### config.mk
export PLATFORM = asap7
export DESIGN_NAME = mapper_lrn
export DESIGN_NICKNAME = d
export VERILOG_FILES = /design/src/rtl/mapper_lrn.sv
export SDC_FILE = /design/constraint.sdc
export NUM_CORES = 1
export LEC_CHECK = 0
export ABC_CLOCK_PERIOD_IN_PS = 1610
export BUFFER_PORTS_ARGS = -buffer_cell BUFx3_ASAP7_75t_R
export CAP_MARGIN = 20
export CORE_ASPECT_RATIO = 1.5
export CORE_MARGIN = 1.2
export CORE_UTILIZATION = 40
export CORNER = TC
export CTS_BUF_LIST = BUFx16f_ASAP7_75t_R
export DETAILED_ROUTE_END_ITERATION = 10
export GPL_TIMING_DRIVEN = 0
export SYNTH_ARGS = -nofsm -noshare
export SYNTH_HDL_FRONTEND = slang
export SYNTH_SLANG_ARGS = --single-unit
### constraint.sdc
# times in ps, capacitances in fF
create_clock -name core_clk -period 1610 [get_ports core_clk]
set_input_delay 161 -clock core_clk [delete_from_list [all_inputs] [get_ports core_clk]]
set_output_delay 161 -clock core_clk [all_outputs]
set_load 2 [all_outputs]
### src/rtl/mapper_lrn.sv
// mapper_lrn: address sequencer for Local Response Normalization over an
// N x M x E x F tensor stored as padded planes in feature-map memory.
// For each spatial window (n, e, f) it reads all M channel values, waits for
// the window buffer to fill, writes each divider result back in place, waits
// for the datapath to retire the window, then advances to the next window.
// Ports:
//   core_clk, reset (async, active-low)
//   start_normalization          1-cycle start, honoured in IDLE only
//   dim4/dim3/dim2/dim1          tensor dims (N/M/E/F), latched on start
//   padding_num                  border width v around each plane
//   full_flag                    window buffer holds all M values
//   div_out_valid                one normalized value ready
//   normalized_window_rr         datapath finished current window
//   r_addr/r_enable              read address / read strobe
//   w_addr/w_enable              write address / write strobe
//   normalized_layer             1-cycle pulse when layer is finished
module mapper_lrn #(
  parameter int unsigned N_WIDTH        = 2,
  parameter int unsigned M_WIDTH        = 4,
  parameter int unsigned E_WIDTH        = 4,
  parameter int unsigned F_WIDTH        = 4,
  parameter int unsigned V_WIDTH        = 2,
  parameter int unsigned ADDR_BUS_WIDTH = 20,
  parameter int unsigned DATA_WIDTH     = 16,
  parameter int unsigned ROW_MAJOR      = 1
) (
  input  logic                      core_clk,
  input  logic                      reset,
  input  logic                      start_normalization,
  input  logic [N_WIDTH-1:0]        dim4,
  input  logic [M_WIDTH-1:0]        dim3,
  input  logic [E_WIDTH-1:0]        dim2,
  input  logic [F_WIDTH-1:0]        dim1,
  input  logic [V_WIDTH-1:0]        padding_num,
  input  logic                      full_flag,
  input  logic                      div_out_valid,
  input  logic                      normalized_window_rr,
  output logic [ADDR_BUS_WIDTH-1:0] r_addr,
  output logic                      r_enable,
  output logic [ADDR_BUS_WIDTH-1:0] w_addr,
  output logic                      w_enable,
  output logic                      normalized_layer
);

  localparam int unsigned AW = ADDR_BUS_WIDTH;
  localparam int unsigned CW = 32;

  // Element width has no effect on addressing; only sanity-checked here.
  if (DATA_WIDTH == 0) begin : g_dw_chk
    $error("DATA_WIDTH must be non-zero");
  end

  typedef enum logic [2:0] {
    S_IDLE, S_READ, S_WAIT_FULL, S_PROCESS, S_WAIT_RR, S_DONE
  } state_t;

  state_t               state_q, state_d;
  logic [N_WIDTH-1:0]   n_q, n_d, d4_q, d4_d;
  logic [M_WIDTH-1:0]   m_q, m_d, d3_q, d3_d;
  logic [E_WIDTH-1:0]   e_q, e_d, d2_q, d2_d;
  logic [F_WIDTH-1:0]   f_q, f_d, d1_q, d1_d;
  logic [V_WIDTH-1:0]   v_q, v_d;
  logic                 full_seen_q, full_seen_d;
  logic [AW-1:0]        r_addr_q, r_addr_d, w_addr_q, w_addr_d;
  logic                 r_enable_q, r_enable_d, w_enable_q, w_enable_d;
  logic                 nl_q, nl_d;
  logic                 last_m, last_win;

  // Padded-plane element address, truncated to the bus width.
  function automatic logic [AW-1:0] addr_f(
    input logic [N_WIDTH-1:0] n,  input logic [M_WIDTH-1:0] m,
    input logic [E_WIDTH-1:0] e,  input logic [F_WIDTH-1:0] f,
    input logic [M_WIDTH-1:0] d3, input logic [E_WIDTH-1:0] d2,
    input logic [F_WIDTH-1:0] d1, input logic [V_WIDTH-1:0] v);
    logic [CW-1:0] h, w, p, plane;
    h = CW'(d2) + (CW'(v) << 1);
    w = CW'(d1) + (CW'(v) << 1);
    if (ROW_MAJOR != 0) p = (CW'(e) + CW'(v)) * w + CW'(f) + CW'(v);
    else                p = (CW'(f) + CW'(v)) * h + CW'(e) + CW'(v);
    plane = h * w;
    return AW'((CW'(n) * CW'(d3) + CW'(m)) * plane + p);
  endfunction

  assign last_m   = (m_q == d3_q - M_WIDTH'(1));
  assign last_win = (n_q == d4_q - N_WIDTH'(1)) && (e_q == d2_q - E_WIDTH'(1)) &&
                    (f_q == d1_q - F_WIDTH'(1));

  // Next-state, counters and registered-output values.
  always_comb begin
    state_d     = state_q;
    n_d         = n_q;
    m_d         = m_q;
    e_d         = e_q;
    f_d         = f_q;
    d4_d        = d4_q;
    d3_d        = d3_q;
    d2_d        = d2_q;
    d1_d        = d1_q;
    v_d         = v_q;
    full_seen_d = full_seen_q;
    w_enable_d  = 1'b0;
    w_addr_d    = w_addr_q;

    case (state_q)
      S_IDLE: begin
        if (start_normalization) begin
          d4_d = dim4;
          d3_d = dim3;
          d2_d = dim2;
          d1_d = dim1;
          v_d  = padding_num;
          n_d  = '0;
          m_d  = '0;
          e_d  = '0;
          f_d  = '0;
          full_seen_d = 1'b0;
          if (dim4 == '0 || dim3 == '0 || dim2 == '0 || dim1 == '0) state_d = S_DONE;
          else                                                      state_d = S_READ;
        end
      end
      S_READ: begin
        // full_flag may arrive before the last read; remember it.
        if (full_flag) full_seen_d = 1'b1;
        if (last_m) begin
          m_d     = '0;
          state_d = S_WAIT_FULL;
        end else begin
          m_d = m_q + M_WIDTH'(1);
        end
      end
      S_WAIT_FULL: begin
        if (full_flag || full_seen_q) begin
          full_seen_d = 1'b0;
          state_d     = S_PROCESS;
        end
      end
      S_PROCESS: begin
        if (div_out_valid) begin
          w_enable_d = 1'b1;
          w_addr_d   = addr_f(n_q, m_q, e_q, f_q, d3_q, d2_q, d1_q, v_q);
          if (last_m) begin
            m_d     = '0;
            state_d = S_WAIT_RR;
          end else begin
            m_d = m_q + M_WIDTH'(1);
          end
        end
      end
      S_WAIT_RR: begin
        if (normalized_window_rr) begin
          if (last_win) begin
            state_d = S_DONE;
          end else begin
            state_d = S_READ;
            if (f_q == d1_q - F_WIDTH'(1)) begin
              f_d = '0;
              if (e_q == d2_q - E_WIDTH'(1)) begin
                e_d = '0;
                n_d = n_q + N_WIDTH'(1);
              end else begin
                e_d = e_q + E_WIDTH'(1);
              end
            end else begin
              f_d = f_q + F_WIDTH'(1);
            end
          end
        end
      end
      S_DONE:  state_d = S_IDLE;
      default: state_d = S_IDLE;
    endcase

    // Read strobe is aligned with READ cycles, so it is derived from next-state values.
    r_enable_d = (state_d == S_READ);
    r_addr_d   = r_enable_d ? addr_f(n_d, m_d, e_d, f_d, d3_d, d2_d, d1_d, v_d) : r_addr_q;
    nl_d       = (state_d == S_DONE);
  end

  // State, counters, latched dims and output registers.
  always_ff @(posedge core_clk or negedge reset) begin
    if (!reset) begin
      state_q     <= S_IDLE;
      n_q         <= '0;
      m_q         <= '0;
      e_q         <= '0;
      f_q         <= '0;
      d4_q        <= '0;
      d3_q        <= '0;
      d2_q        <= '0;
      d1_q        <= '0;
      v_q         <= '0;
      full_seen_q <= 1'b0;
      r_addr_q    <= '0;
      r_enable_q  <= 1'b0;
      w_addr_q    <= '0;
      w_enable_q  <= 1'b0;
      nl_q        <= 1'b0;
    end else begin
      state_q     <= state_d;
      n_q         <= n_d;
      m_q         <= m_d;
      e_q         <= e_d;
      f_q         <= f_d;
      d4_q        <= d4_d;
      d3_q        <= d3_d;
      d2_q        <= d2_d;
      d1_q        <= d1_d;
      v_q         <= v_d;
      full_seen_q <= full_seen_d;
      r_addr_q    <= r_addr_d;
      r_enable_q  <= r_enable_d;
      w_addr_q    <= w_addr_d;
      w_enable_q  <= w_enable_d;
      nl_q        <= nl_d;
    end
  end

  assign r_addr           = r_addr_q;
  assign r_enable         = r_enable_q;
  assign w_addr           = w_addr_q;
  assign w_enable         = w_enable_q;
  assign normalized_layer = nl_q;

endmodule

==> metrics.md, run 1 <==
| Metric | Value |
|---|---|
| Fin cells | `1807` |
| Rows | `94` |
| Root Buffer | `BUFx16f` |
| Crit-path slowest cell | `FAx1` |
| Via density | `6.70` |
| Largest net degree at the start of global routing | `68` |
| Hold bufs inserted after CTS | `0` |
| Post-Syn Area | `174 um2` |
| Die width | `19.4 um` |
| Final Max Tran Viols | `0` |
| Area of the multi-input gates | `132 um2` |
| Num ports | `65` |
| Crit-path max FO | `10` |
| Cells after DPL | `1779` |
| Total congestion overflow | `0` |
| TritonCTS Buffers | `9` |
| Ant. Diodes | `0` |
| Number of max-cap violations | `0` |
| First-pass GRT wire length | `5.83 mm` |
| Worst Path Class, Setup | `primary input to flop` |
| GP Congestion | `0.578` |
| Flip-flop and latch area | `25.4 um2` |
| Commonest cells after routing, fill and taps aside | `231 x INVx1, 132 x XNOR2x2, 123 x FAx1` |
| Synth async-reset ratio | `1.00` |
| Max Freq | `641 MHz` |
| CP arrival | `1591 ps` |
| Max Root-Sink Buffers | `2` |
| Average wire per standard cell | `2.03 um` |
| Avg Inst Size Synth | `0.119 um2` |
| Vias in the first global route | `11546` |
| Min-Delay Path Class | `flop to flop` |
| Final #Nets | `1759` |
| DRC Markers | `0` |
| Later-pin clock latency in the skew report | `51 ps` |
| Std-Cell Core Area | `430 um2` |
| Initial DRT Pass Iterations | `4` |
| Gr usage total | `0.0826` |
| Setup Skew | `3.94 ps` |
| Die Y | `28.0 um` |
| Crit-path most repeated cell | `FAx1` |
| Peak per-stage delay on the critical path | `79 ps` |
| Initial Util | `0.405` |
| Leading cell type in the layout, fill and taps excluded | `INVx1` |
| Layout cell share with drive strength beyond 1 | `0.402` |
| Post-detail-place hpwl | `3.11 mm` |
| Layout area overhead | `10.6%` |
| Via count | `12099` |
| Final worst-path cycle share | `0.969` |
| Routed length on M3 | `2.21 mm` |
| Worst Setup End Kind | `flop` |
| WL M2 | `1.20 mm` |
| Fin crit period | `1561 ps` |
| DRT antenna net count | `0` |
| M4 wire len | `195 um` |
| Register area share after synthesis | `0.146` |
| Final Hold Fails | `0` |
| Clk sinks | `67` |
| Clock-pin slew on the worst setup and hold paths | `13 ps` |
| Final Cell Area | `193 um2` |
| Worst EP required | `1641 ps` |
| Cell variety after synth | `49` |
| Status | `finished clean` |
| Placed inst area | `188 um2` |
| H-tree levels | `3` |
| Ys flop type | `DFFASRHQNx1` |
| Total wire length | `3.67 mm` |
| I/O Buffers | `54` |
| CTS tree | `built` |
| Ys Warns | `1` |
| FILL cells | `2271` |
| Max-slew headroom | `0.227` |
| Cells after synthesis | `1462` |
| Register bit count reported by yosys | `67` |
| CP startpoint kind | `primary input` |
| Die area | `544 um2` |
| Iteration-0 DRC Markers | `210` |
| Setup Viol. Count Final | `0` |
| Worst-Margin Slew | `247 ps` |
| Total Neg Setup Slack | `0 ps` |
-- per-layer routing --
| metal | vias to the layer above | share of wire | track usage |
|---|---|---|---|
| M2 | 7056 | 0.33 | 0.157 |
| M1 | 4599 | - | - |
| M4 | 47 | 0.053 | 0.0143 |
| M3 | 397 | 0.60 | 0.207 |
| M7 | - | 0 | 0 |
| M5 | 0 | 0.016 | 0.0148 |
| M6 | 0 | 0 | 0 |
-- Yosys cell counts (2+ instances only) --
cell type / number / area, um2
AO22x1: 8 / 1.05
OAI21x1: 22 / 2.57
BUFx2: 68 / 4.96
BUFx3: 4 / 0.350
BUFx6f: 6 / 0.875
AOI221x1: 3 / 0.612
INVx1: 233 / 10.2
AO21x1: 51 / 4.46
OA211x2: 18 / 2.10
AO221x1: 8 / 1.17
XNOR2x2: 132 / 21.2
OA22x2: 9 / 1.31
FAx1: 123 / 25.1
AO32x1: 4 / 0.467
OA21x2: 66 / 6.74
OR4x1: 17 / 1.74
NAND3x1: 12 / 1.92
AOI211x1: 7 / 1.22
AOI22x1: 6 / 0.875
AND2x2: 100 / 8.75
DFFASRHQNx1: 67 / 25.4
XOR2x2: 37 / 5.93
OR5x1: 2 / 0.233
XNOR2x1: 8 / 1.40
OAI22x1: 6 / 0.875
AND2x4: 2 / 0.292
MAJx2: 47 / 6.17
AO21x2: 2 / 0.204
NAND2x2: 2 / 0.292
OR3x1: 55 / 4.81
NOR2x1: 96 / 8.40
NOR3x1: 5 / 0.802
AND4x1: 12 / 1.22
AND5x1: 4 / 0.467
AND3x1: 50 / 4.37
NAND2x1: 79 / 6.91
AOI21x1: 15 / 1.75
OR2x2: 65 / 5.69
-- registers in the layout, summed over array words and instances (netlist names) --
| name | flops |
|---|---|
| w_enable | 1 |
| f_q | 4 |
| d1_q | 4 |
| r_enable | 1 |
| d2_q | 4 |
| m_q | 4 |
| state_q | 3 |
| n_q | 2 |
| d4_q | 2 |
| v_q | 2 |
| d3_q | 4 |
| normalized_layer | 1 |
| full_seen_q | 1 |
| r_addr | 15 |
| w_addr | 15 |
| e_q | 4 |
-- final cells by class --
class | count | area share
Buffer | 79 | 0.0337
Tie cell | 77 | 0.0175
Inverter | 235 | 0.0538
Clock inverter | 7 | 0.00484
Clock buffer | 9 | 0.0150
Tap cell | 188 | 0.0284
Multi-Input combinational cell | 1078 | 0.685
Sequential cell | 67 | 0.132
Timing Repair Buffer | 67 | 0.0304
-- worst max-delay path: cells and delay by family --
family | cells | cell delay (ps)
AOI/OAI and AO/OA | 7 | 189
xor gates and xnor gates | 3 | 111
adders and majority gates | 14 | 680
buffers and inverters | 8 | 200
and+or+nand+nor | 8 | 240
-- cell families after synthesis --
logic type,Yosys count,share of synthesized area
compound gates,227,0.148
xor+xnor,178,0.165
fa+ha+maj,170,0.179
buf+inv,315,0.0970
flops,67,0.146
other cells,2,0.000502
simple gates,503,0.265
-- worst paths after layout --
path | start | endpoint | slack [ps] | cells past startpoint
min in group asynchronous | reset | w_addr[2] | 140 | 1
hold / removal | r_addr[8] | r_addr[8] | 71 | 2
max in group asynchronous | reset | m_q[3] | 1401 | 1
setup / recovery | start_normalization | r_addr[13] | 49 | 40
setup reg to reg | state_q[0] | r_addr[13] | 89 | 39
hold reg to reg | r_addr[8] | r_addr[8] | 71 | 2
-- stage by stage --
stage	hold slack, ps	setup WS [ps]	utilization
2_1_floorplan	69.0	52.2	-
3_3_place_gp	70.5	-129	0.436
3_5_place_dp	70.4	-131	0.436
4_1_cts	70.8	6.21	0.447
5_1_grt	72.2	-2.00	0.448
6_report	70.6	49.2	0.448
-- timing repair --
action	4_1_cts	5_1_grt
resized for setup	0	4
pin swaps	8	11
setup buffers	8	5
endpoints found under the hold margin	0	0
setup endpoints to repair	3	2
Power of run 1 is not shown: default switching activity piles up to over one toggle a cycle in this logic, so the estimate is an artifact.
==> inputs of run 2 (changes only) <==
--- a/config.mk
+++ b/config.mk
@@ -7,7 +7,6 @@
 export LEC_CHECK = 0
 export ABC_CLOCK_PERIOD_IN_PS = 1610
 export BUFFER_PORTS_ARGS = -buffer_cell BUFx3_ASAP7_75t_R
-export CAP_MARGIN = 20
 export CORE_ASPECT_RATIO = 1.5
 export CORE_MARGIN = 1.2
 export CORE_UTILIZATION = 40
@@ -15,6 +14,7 @@
 export CTS_BUF_LIST = BUFx16f_ASAP7_75t_R
 export DETAILED_ROUTE_END_ITERATION = 10
 export GPL_TIMING_DRIVEN = 0
+export SLEW_MARGIN = 25
 export SYNTH_ARGS = -nofsm -noshare
 export SYNTH_HDL_FRONTEND = slang
 export SYNTH_SLANG_ARGS = --single-unit
==> constraint.sdc (replaced) <==
# times in ps, capacitances in fF
create_clock -name core_clk -period 1610 [get_ports core_clk]
set_input_delay 241.5 -clock core_clk [delete_from_list [all_inputs] [get_ports core_clk]]
set_output_delay 241.5 -clock core_clk [all_outputs]
set_load 2 [all_outputs]
==> run 2 against run 1 <==
Effect of this change:
- sequential share of layout area shrank 0.15 points
- global-route usage up 0.11 points
- wire length is 0.90% higher
- via count is 0.13% higher
- core utilization is 0.53 points higher
- first-iteration DRC count up 3.3%
- sequential cell count unchanged
- register-to-register slack better by 76 ps
- cell count up 1.1%
- critical path depth is 1 higher
- largest cell class unchanged
==> metrics.md, run 2 (synthesis results as in run 1) <==
| Metric | Value |
|---|---|
| First-pass GRT wire length | `5.90 mm (was 5.83 mm)` |
| Routed length on M3 | `2.22 mm (was 2.21 mm)` |
| WL M2 | `1.20 mm (about the same)` |
| Min-Delay Path Class | `flop to flop (unchanged)` |
| H-tree levels | `3 (unchanged)` |
| DRC Markers | `0 (unchanged)` |
| Crit-path slowest cell | `FAx1 (unchanged)` |
| Final Hold Fails | `0 (unchanged)` |
| Root Buffer | `BUFx16f (unchanged)` |
| Final Max Tran Viols | `0 (unchanged)` |
| Leading cell type in the layout, fill and taps excluded | `INVx1 (unchanged)` |
| Crit-path most repeated cell | `FAx1 (unchanged)` |
| Ant. Diodes | `0 (unchanged)` |
| Total wire length | `3.70 mm (was 3.67 mm)` |
| Total congestion overflow | `0 (unchanged)` |
| Crit-path max FO | `16 (was 10)` |
| GP Congestion | `0.579 (was 0.578)` |
| Average wire per standard cell | `2.02 um (was 2.03 um)` |
| Layout cell share with drive strength beyond 1 | `0.411 (was 0.402)` |
| Die Y | `28.0 um (unchanged)` |
| Iteration-0 DRC Markers | `217 (was 210)` |
| I/O Buffers | `54 (unchanged)` |
| CP arrival | `1582 ps (was 1591 ps)` |
| Post-detail-place hpwl | `3.12 mm (was 3.11 mm)` |
| M4 wire len | `201 um (was 195 um)` |
| Num ports | `65 (unchanged)` |
| Fin crit period | `1551 ps (was 1561 ps)` |
| Final worst-path cycle share | `0.963 (was 0.969)` |
| Worst-Margin Slew | `147 ps (was 247 ps)` |
| Commonest cells after routing, fill and taps aside | `231 x INVx1, 132 x XNOR2x2, 123 x FAx1 (unchanged)` |
| TritonCTS Buffers | `9 (unchanged)` |
| Largest net degree at the start of global routing | `68 (unchanged)` |
| Area of the multi-input gates | `132 um2 (about the same)` |
| Worst Setup End Kind | `flop (unchanged)` |
| Flip-flop and latch area | `25.4 um2 (unchanged)` |
| Clk sinks | `67 (unchanged)` |
| FILL cells | `2300 (was 2271)` |
| Rows | `94 (unchanged)` |
| Hold slack | `70.6 ps (about the same)` |
| Max-slew headroom | `0.540 (was 0.227)` |
| Status | `finished clean (unchanged)` |
| Worst Path Class, Setup | `primary input to flop (unchanged)` |
| CP startpoint kind | `primary input (unchanged)` |
| Final worst-path setup slack | `59.0 ps (was 49.2 ps)` |
| Setup Skew | `4.19 ps (was 3.94 ps)` |
| Setup Viol. Count Final | `0 (unchanged)` |
| Max Root-Sink Buffers | `2 (unchanged)` |
| Dpl ws | `-178 ps (was -131 ps)` |
| Layout area overhead | `11.9% (was 10.6%)` |
| Via density | `6.63 (was 6.70)` |
| Gr usage total | `0.0837 (was 0.0826)` |
| Initial DRT Pass Iterations | `3 (was 4)` |
| Die area | `544 um2 (unchanged)` |
| Std-Cell Core Area | `430 um2 (unchanged)` |
| Vias in the first global route | `11783 (was 11546)` |
| Die width | `19.4 um (unchanged)` |
| Final #Nets | `1779 (was 1759)` |
| Worst EP required | `1641 ps (about the same)` |
| Peak per-stage delay on the critical path | `93 ps (was 79 ps)` |
| Later-pin clock latency in the skew report | `52 ps (was 51 ps)` |
| Number of max-cap violations | `0 (unchanged)` |
| Via count | `12115 (was 12099)` |
| Initial Util | `0.405 (unchanged)` |
| CTS tree | `built (unchanged)` |
| RSZ-0062 raised after global routing | `false` |
| Max Freq | `645 MHz (was 641 MHz)` |
| Hold bufs inserted after CTS | `0 (unchanged)` |
| DRT antenna net count | `0 (unchanged)` |
| Clock-pin slew on the worst setup and hold paths | `12 ps (was 13 ps)` |
## run 2: cell type report
cell class | count | share of cell area
Timing Repair Buffer | 87 | 0.0414
Multi-Input combinational cell | 1078 | 0.677
Tap cell | 188 | 0.0281
Sequential cell | 67 | 0.130
Inverter | 235 | 0.0532
Buffer | 79 | 0.0337
Tie cell | 77 | 0.0173
Clock buffer | 9 | 0.0148
Clock inverter | 7 | 0.00426
## run 2: timing repair
item | CTS | global route
endpoints found under the hold margin | 0 | 0
gates resized for setup | 4 | 5
setup buffers | 11 | 20
endpoints found under the setup margin | 5 | 2
pin swaps | 15 | 20
cloned | 0 | 0
## run 2: final timing paths
| check | start | to | slack (ps) | depth (start not counted) |
|---|---|---|---|---|
| setup / recovery | start_normalization | r_addr[13] | 59 | 41 |
| hold / removal | r_addr[10] | r_addr[10] | 71 | 2 |
| setup reg to reg | state_q[0] | r_addr[13] | 165 | 40 |
| hold reg to reg | r_addr[10] | r_addr[10] | 71 | 2 |
| max in group asynchronous | reset | m_q[2] | 1319 | 3 |
| min in group asynchronous | reset | w_addr[2] | 191 | 1 |
## run 2: metrics by stage
stage	cells	utilization	cell area [um2]	setup TNS [ps]
floorplan	1537	-	178	0
global placement	1779	0.436	188	-677
detailed placement	1779	0.436	188	-678
CTS	1805	0.447	193	0
global route	1827	0.453	195	0
finish	1827	0.453	195	0
## run 2: metal layers
layer	vias up	global-route usage	share of wire
M2	6997	0.160	0.32
M6	0	0	0
M5	0	0.0180	0.022
M4	54	0.0137	0.054
M3	424	0.207	0.60
M7	-	0	0
M1	4640	-	-
## run 2: critical path, delay by kind of cell
kind            cells  cell delay, ps
simple gates        7             178
fa+ha+maj          13             633
compound gates      7             180
buf+inv            11             252
xor+xnor            3              84
Power of run 2 is left out for the same reason.
==> inputs of run 3 (changes only) <==
--- a/config.mk
+++ b/config.mk
@@ -5,14 +5,15 @@
 export SDC_FILE = /design/constraint.sdc
 export NUM_CORES = 1
 export LEC_CHECK = 0
+export ABC_AREA = 1
 export ABC_CLOCK_PERIOD_IN_PS = 1610
-export BUFFER_PORTS_ARGS = -buffer_cell BUFx3_ASAP7_75t_R
 export CORE_ASPECT_RATIO = 1.5
 export CORE_MARGIN = 1.2
 export CORE_UTILIZATION = 40
 export CORNER = TC
 export CTS_BUF_LIST = BUFx16f_ASAP7_75t_R
 export DETAILED_ROUTE_END_ITERATION = 10
+export DONT_BUFFER_PORTS = 1
 export GPL_TIMING_DRIVEN = 0
 export SLEW_MARGIN = 25
 export SYNTH_ARGS = -nofsm -noshare
==> run 3 against run 2 <==
Effect of this change:
- register-to-register slack got worse by 69 ps
- core utilization decreased by 1.8 points
- fmax is 0.15% lower
- wire length decreased by 4.8%
- sequential share of layout area grew 0.76 points
- via count shrank 7.3%
==> metrics.md, run 3 <==
| Metric | Value |
|---|---|
| Synth async-reset ratio | `1.00 (unchanged)` |
| Final Hold Fails | `0 (unchanged)` |
| CP startpoint kind | `primary input (unchanged)` |
| Clk sinks | `67 (unchanged)` |
| Via count | `11225 (was 12115)` |
| Cells after synthesis | `1478 (was 1462)` |
| Dominant cells by area after synthesis | `DFFASRHQNx1 15%, FAx1 15%, XOR2x2 12% (was DFFASRHQNx1 15%, FAx1 14%, XNOR2x2 12%)` |
| Post-Syn Area | `172 um2 (was 174 um2)` |
| Gr usage total | `0.0822 (was 0.0837)` |
| Total congestion overflow | `0 (unchanged)` |
| Final #Nets | `1714 (was 1779)` |
| Final worst-path cycle share | `0.965 (was 0.963)` |
| Worst Setup End Kind | `flop (unchanged)` |
| Post-detail-place hpwl | `3.07 mm (was 3.12 mm)` |
| Register area share after synthesis | `0.148 (was 0.146)` |
| Top-count cell post-synth | `INVx1 (unchanged)` |
| RSZ-0062 raised after global routing | `false (unchanged)` |
| Die Y | `27.8 um (was 28.0 um)` |
| Max Freq | `644 MHz (was 645 MHz)` |
| Num ports | `65 (unchanged)` |
| Layout area overhead | `7.18% (was 11.9%)` |
| Total wire length | `3.52 mm (was 3.70 mm)` |
| Number of max-cap violations | `0 (unchanged)` |
| Std-Cell Core Area | `423 um2 (was 430 um2)` |
| Cells after DPL | `1739 (was 1779)` |
| Die area | `537 um2 (was 544 um2)` |
| Register bit count reported by yosys | `67 (unchanged)` |
| Hold path depth | `1 (was 2)` |
| Min-Delay Startpoint | `r_addr[0] (was r_addr[10])` |
| Ys flop type | `DFFASRHQNx1 (unchanged)` |
| R2R Path End | `r_addr[13] (unchanged)` |
| H-tree levels | `3 (unchanged)` |
| Avg Inst Size Synth | `0.116 um2 (was 0.119 um2)` |
| Worst EP required | `1639 ps (was 1641 ps)` |
| Flip-flop and latch area | `25.4 um2 (unchanged)` |
| WL M2 | `1.06 mm (was 1.20 mm)` |
| Worst Setup SP | `start_normalization (unchanged)` |
| Fin crit period | `1553 ps (was 1551 ps)` |
| Peak per-stage delay on the critical path | `86 ps (was 93 ps)` |
| Status | `finished clean (unchanged)` |
| Crit-path most repeated cell | `FAx1 (unchanged)` |
| Min-Delay Path Class | `flop to flop (unchanged)` |
| M4 wire len | `222 um (was 201 um)` |
| First-pass GRT wire length | `5.51 mm (was 5.90 mm)` |
| R2R Path Start | `state_q[2] (was state_q[0])` |
| DRC Markers | `0 (unchanged)` |
| Initial DRT Pass Iterations | `4 (was 3)` |
| Crit-path max FO | `10 (was 16)` |
| GP Congestion | `0.574 (was 0.579)` |
| Area of the multi-input gates | `130 um2 (was 132 um2)` |
| Cell variety after synth | `44 (was 49)` |
| Fin cells | `1758 (was 1827)` |
| Later-pin clock latency in the skew report | `50 ps (was 52 ps)` |
| Final worst-path setup slack | `56.7 ps (was 59.0 ps)` |
| Max Root-Sink Buffers | `2 (unchanged)` |
| Largest net degree at the start of global routing | `68 (unchanged)` |
| Final Max Tran Viols | `0 (unchanged)` |
| Ant. Diodes | `0 (unchanged)` |
| Commonest cells after routing, fill and taps aside | `278 x INVx1, 170 x NOR2x1, 137 x NAND2x1 (was 231 x INVx1, 132 x XNOR2x2, 123 x FAx1)` |
| Post-synth top cells | `278 x INVx1, 170 x NOR2x1, 137 x NAND2x1, 132 x XOR2x2, 123 x FAx1 (was 233 x INVx1, 132 x XNOR2x2, 123 x FAx1, 100 x AND2x2, 96 x NOR2x1)` |
| Setup Viol. Count Final | `0 (unchanged)` |
| Worst-Margin Slew | `167 ps (was 147 ps)` |
| Initial Util | `0.406 (was 0.405)` |
| Ys Warns | `1 (unchanged)` |
| Routed length on M3 | `2.14 mm (was 2.22 mm)` |
| Rows | `93 (was 94)` |
| Iteration-0 DRC Markers | `171 (was 217)` |
| Hold slack | `57.0 ps (was 70.6 ps)` |
| DRT antenna net count | `0 (unchanged)` |
| R2R cell count | `42 (was 40)` |
| Worst Path Class, Setup | `primary input to flop (unchanged)` |
| Dpl ws | `-97.0 ps (was -178 ps)` |
| Synth area leader | `DFFASRHQNx1 (unchanged)` |
| TritonCTS Buffers | `9 (unchanged)` |
| Leading cell type in the layout, fill and taps excluded | `INVx1 (unchanged)` |
| Synth top area share | `0.148 (was 0.146)` |
| Crit-path slowest cell | `FAx1 (unchanged)` |
| Layout cell share with drive strength beyond 1 | `0.287 (was 0.411)` |
| Die width | `19.3 um (was 19.4 um)` |
| Vias in the first global route | `11024 (was 11783)` |
| Highest routed layer | `M5 (unchanged)` |
| Setup Skew | `4.41 ps (was 4.19 ps)` |
| Max-slew headroom | `0.478 (was 0.540)` |
| CP arrival | `1583 ps (was 1582 ps)` |
| CTS tree | `built (unchanged)` |
| I/O Buffers | `0 (was 54)` |
| Root Buffer | `BUFx16f (unchanged)` |
| Via density | `6.39 (was 6.63)` |
| Worst R2R Setup Slack | `95 ps (was 165 ps)` |
| Clock-pin slew on the worst setup and hold paths | `11 ps (was 12 ps)` |
| Average wire per standard cell | `2.00 um (was 2.02 um)` |
| Hold worst-path end | `r_addr[0] (was r_addr[10])` |
| FILL cells | `2278 (was 2300)` |
## run 3: cell types whose count changed in the layout (fill, tap and decap cells not counted), sizes merged, moves of 31 or more
cell	change
BUF	-114
XOR2	+99
XNOR2	-96
NOR2	+80
NAND2	+67
OR2	-56
INV	+54
OR3	-42
MAJ	-40
AOI21	+31
## run 3: timing repair
| item | in CTS | in global routing |
|---|---|---|
| pin swaps | 2 | 4 |
| resized for setup | 0 | 2 |
| endpoints found under the setup margin | 4 | 2 |
| hold buffers | 0 | 0 |
| setup buffers | 2 | 3 |
## run 3: cells by family (layout without fill, tap and decap cells)
group / Yosys count / in the layout / share of synthesized area
and+or+nand+nor: 520 / 520 / 0.279
buffers and inverters: 337 / 356 / 0.0982
AOI/OAI and AO/OA: 241 / 241 / 0.153
xor gates and xnor gates: 181 / 181 / 0.169
adders and majority gates: 130 / 130 / 0.151
DFF: 67 / 67 / 0.148
other: 2 / 77 / 0.000509
## run 3: final cells by class
| type | count | share of cell area |
|---|---|---|
| tie | 77 | 0.0183 |
| clock buffer | 9 | 0.0157 |
| buffer | 47 | 0.0215 |
| inverter | 290 | 0.0702 |
| sequential | 67 | 0.138 |
| clock inverter | 5 | 0.00158 |
| timing repair buffer | 5 | 0.00237 |
| tap | 186 | 0.0294 |
| multi-input combinational | 1072 | 0.703 |
## run 3: worst max-delay path by stage
stage | end | slack, ps | cells after the start
2_1_floorplan | r_addr[13] | 69 | 40
3_3_place_gp | r_addr[13] | -91 | 38
3_5_place_dp | r_addr[13] | -97 | 38
4_1_cts | r_addr[13] | 5 | 40
5_1_grt | r_addr[13] | 1 | 40
6_report | r_addr[13] | 57 | 40
## run 3: worst max-delay path: cells and delay by family
kind / cells / cell delay, ps
AO/OA/AOI/OAI: 11 / 280
XOR/XNOR: 3 / 116
adder cells (fa/ha/maj): 10 / 551
buffers and inverters: 11 / 268
AND/OR/NAND/NOR: 5 / 109
## run 3: layer usage
| metal | GRT usage | vias up |
|---|---|---|
| M7 | 0 | - |
| M6 | 0 | 0 |
| M5 | 0.0204 | 0 |
| M4 | 0.0196 | 62 |
| M3 | 0.208 | 387 |
| M2 | 0.144 | 6439 |
| M1 | - | 4337 |
## run 3: stage by stage
step | instance area (um2) | utilization | setup TNS (ps)
after floorplan | 175 | - | 0
after global placement | 181 | 0.427 | -376
after detailed placement | 181 | 0.427 | -385
after CTS | 184 | 0.435 | 0
after global routing | 184 | 0.436 | 0
final | 184 | 0.436 | 0
Power of run 3 is left out for the same reason.
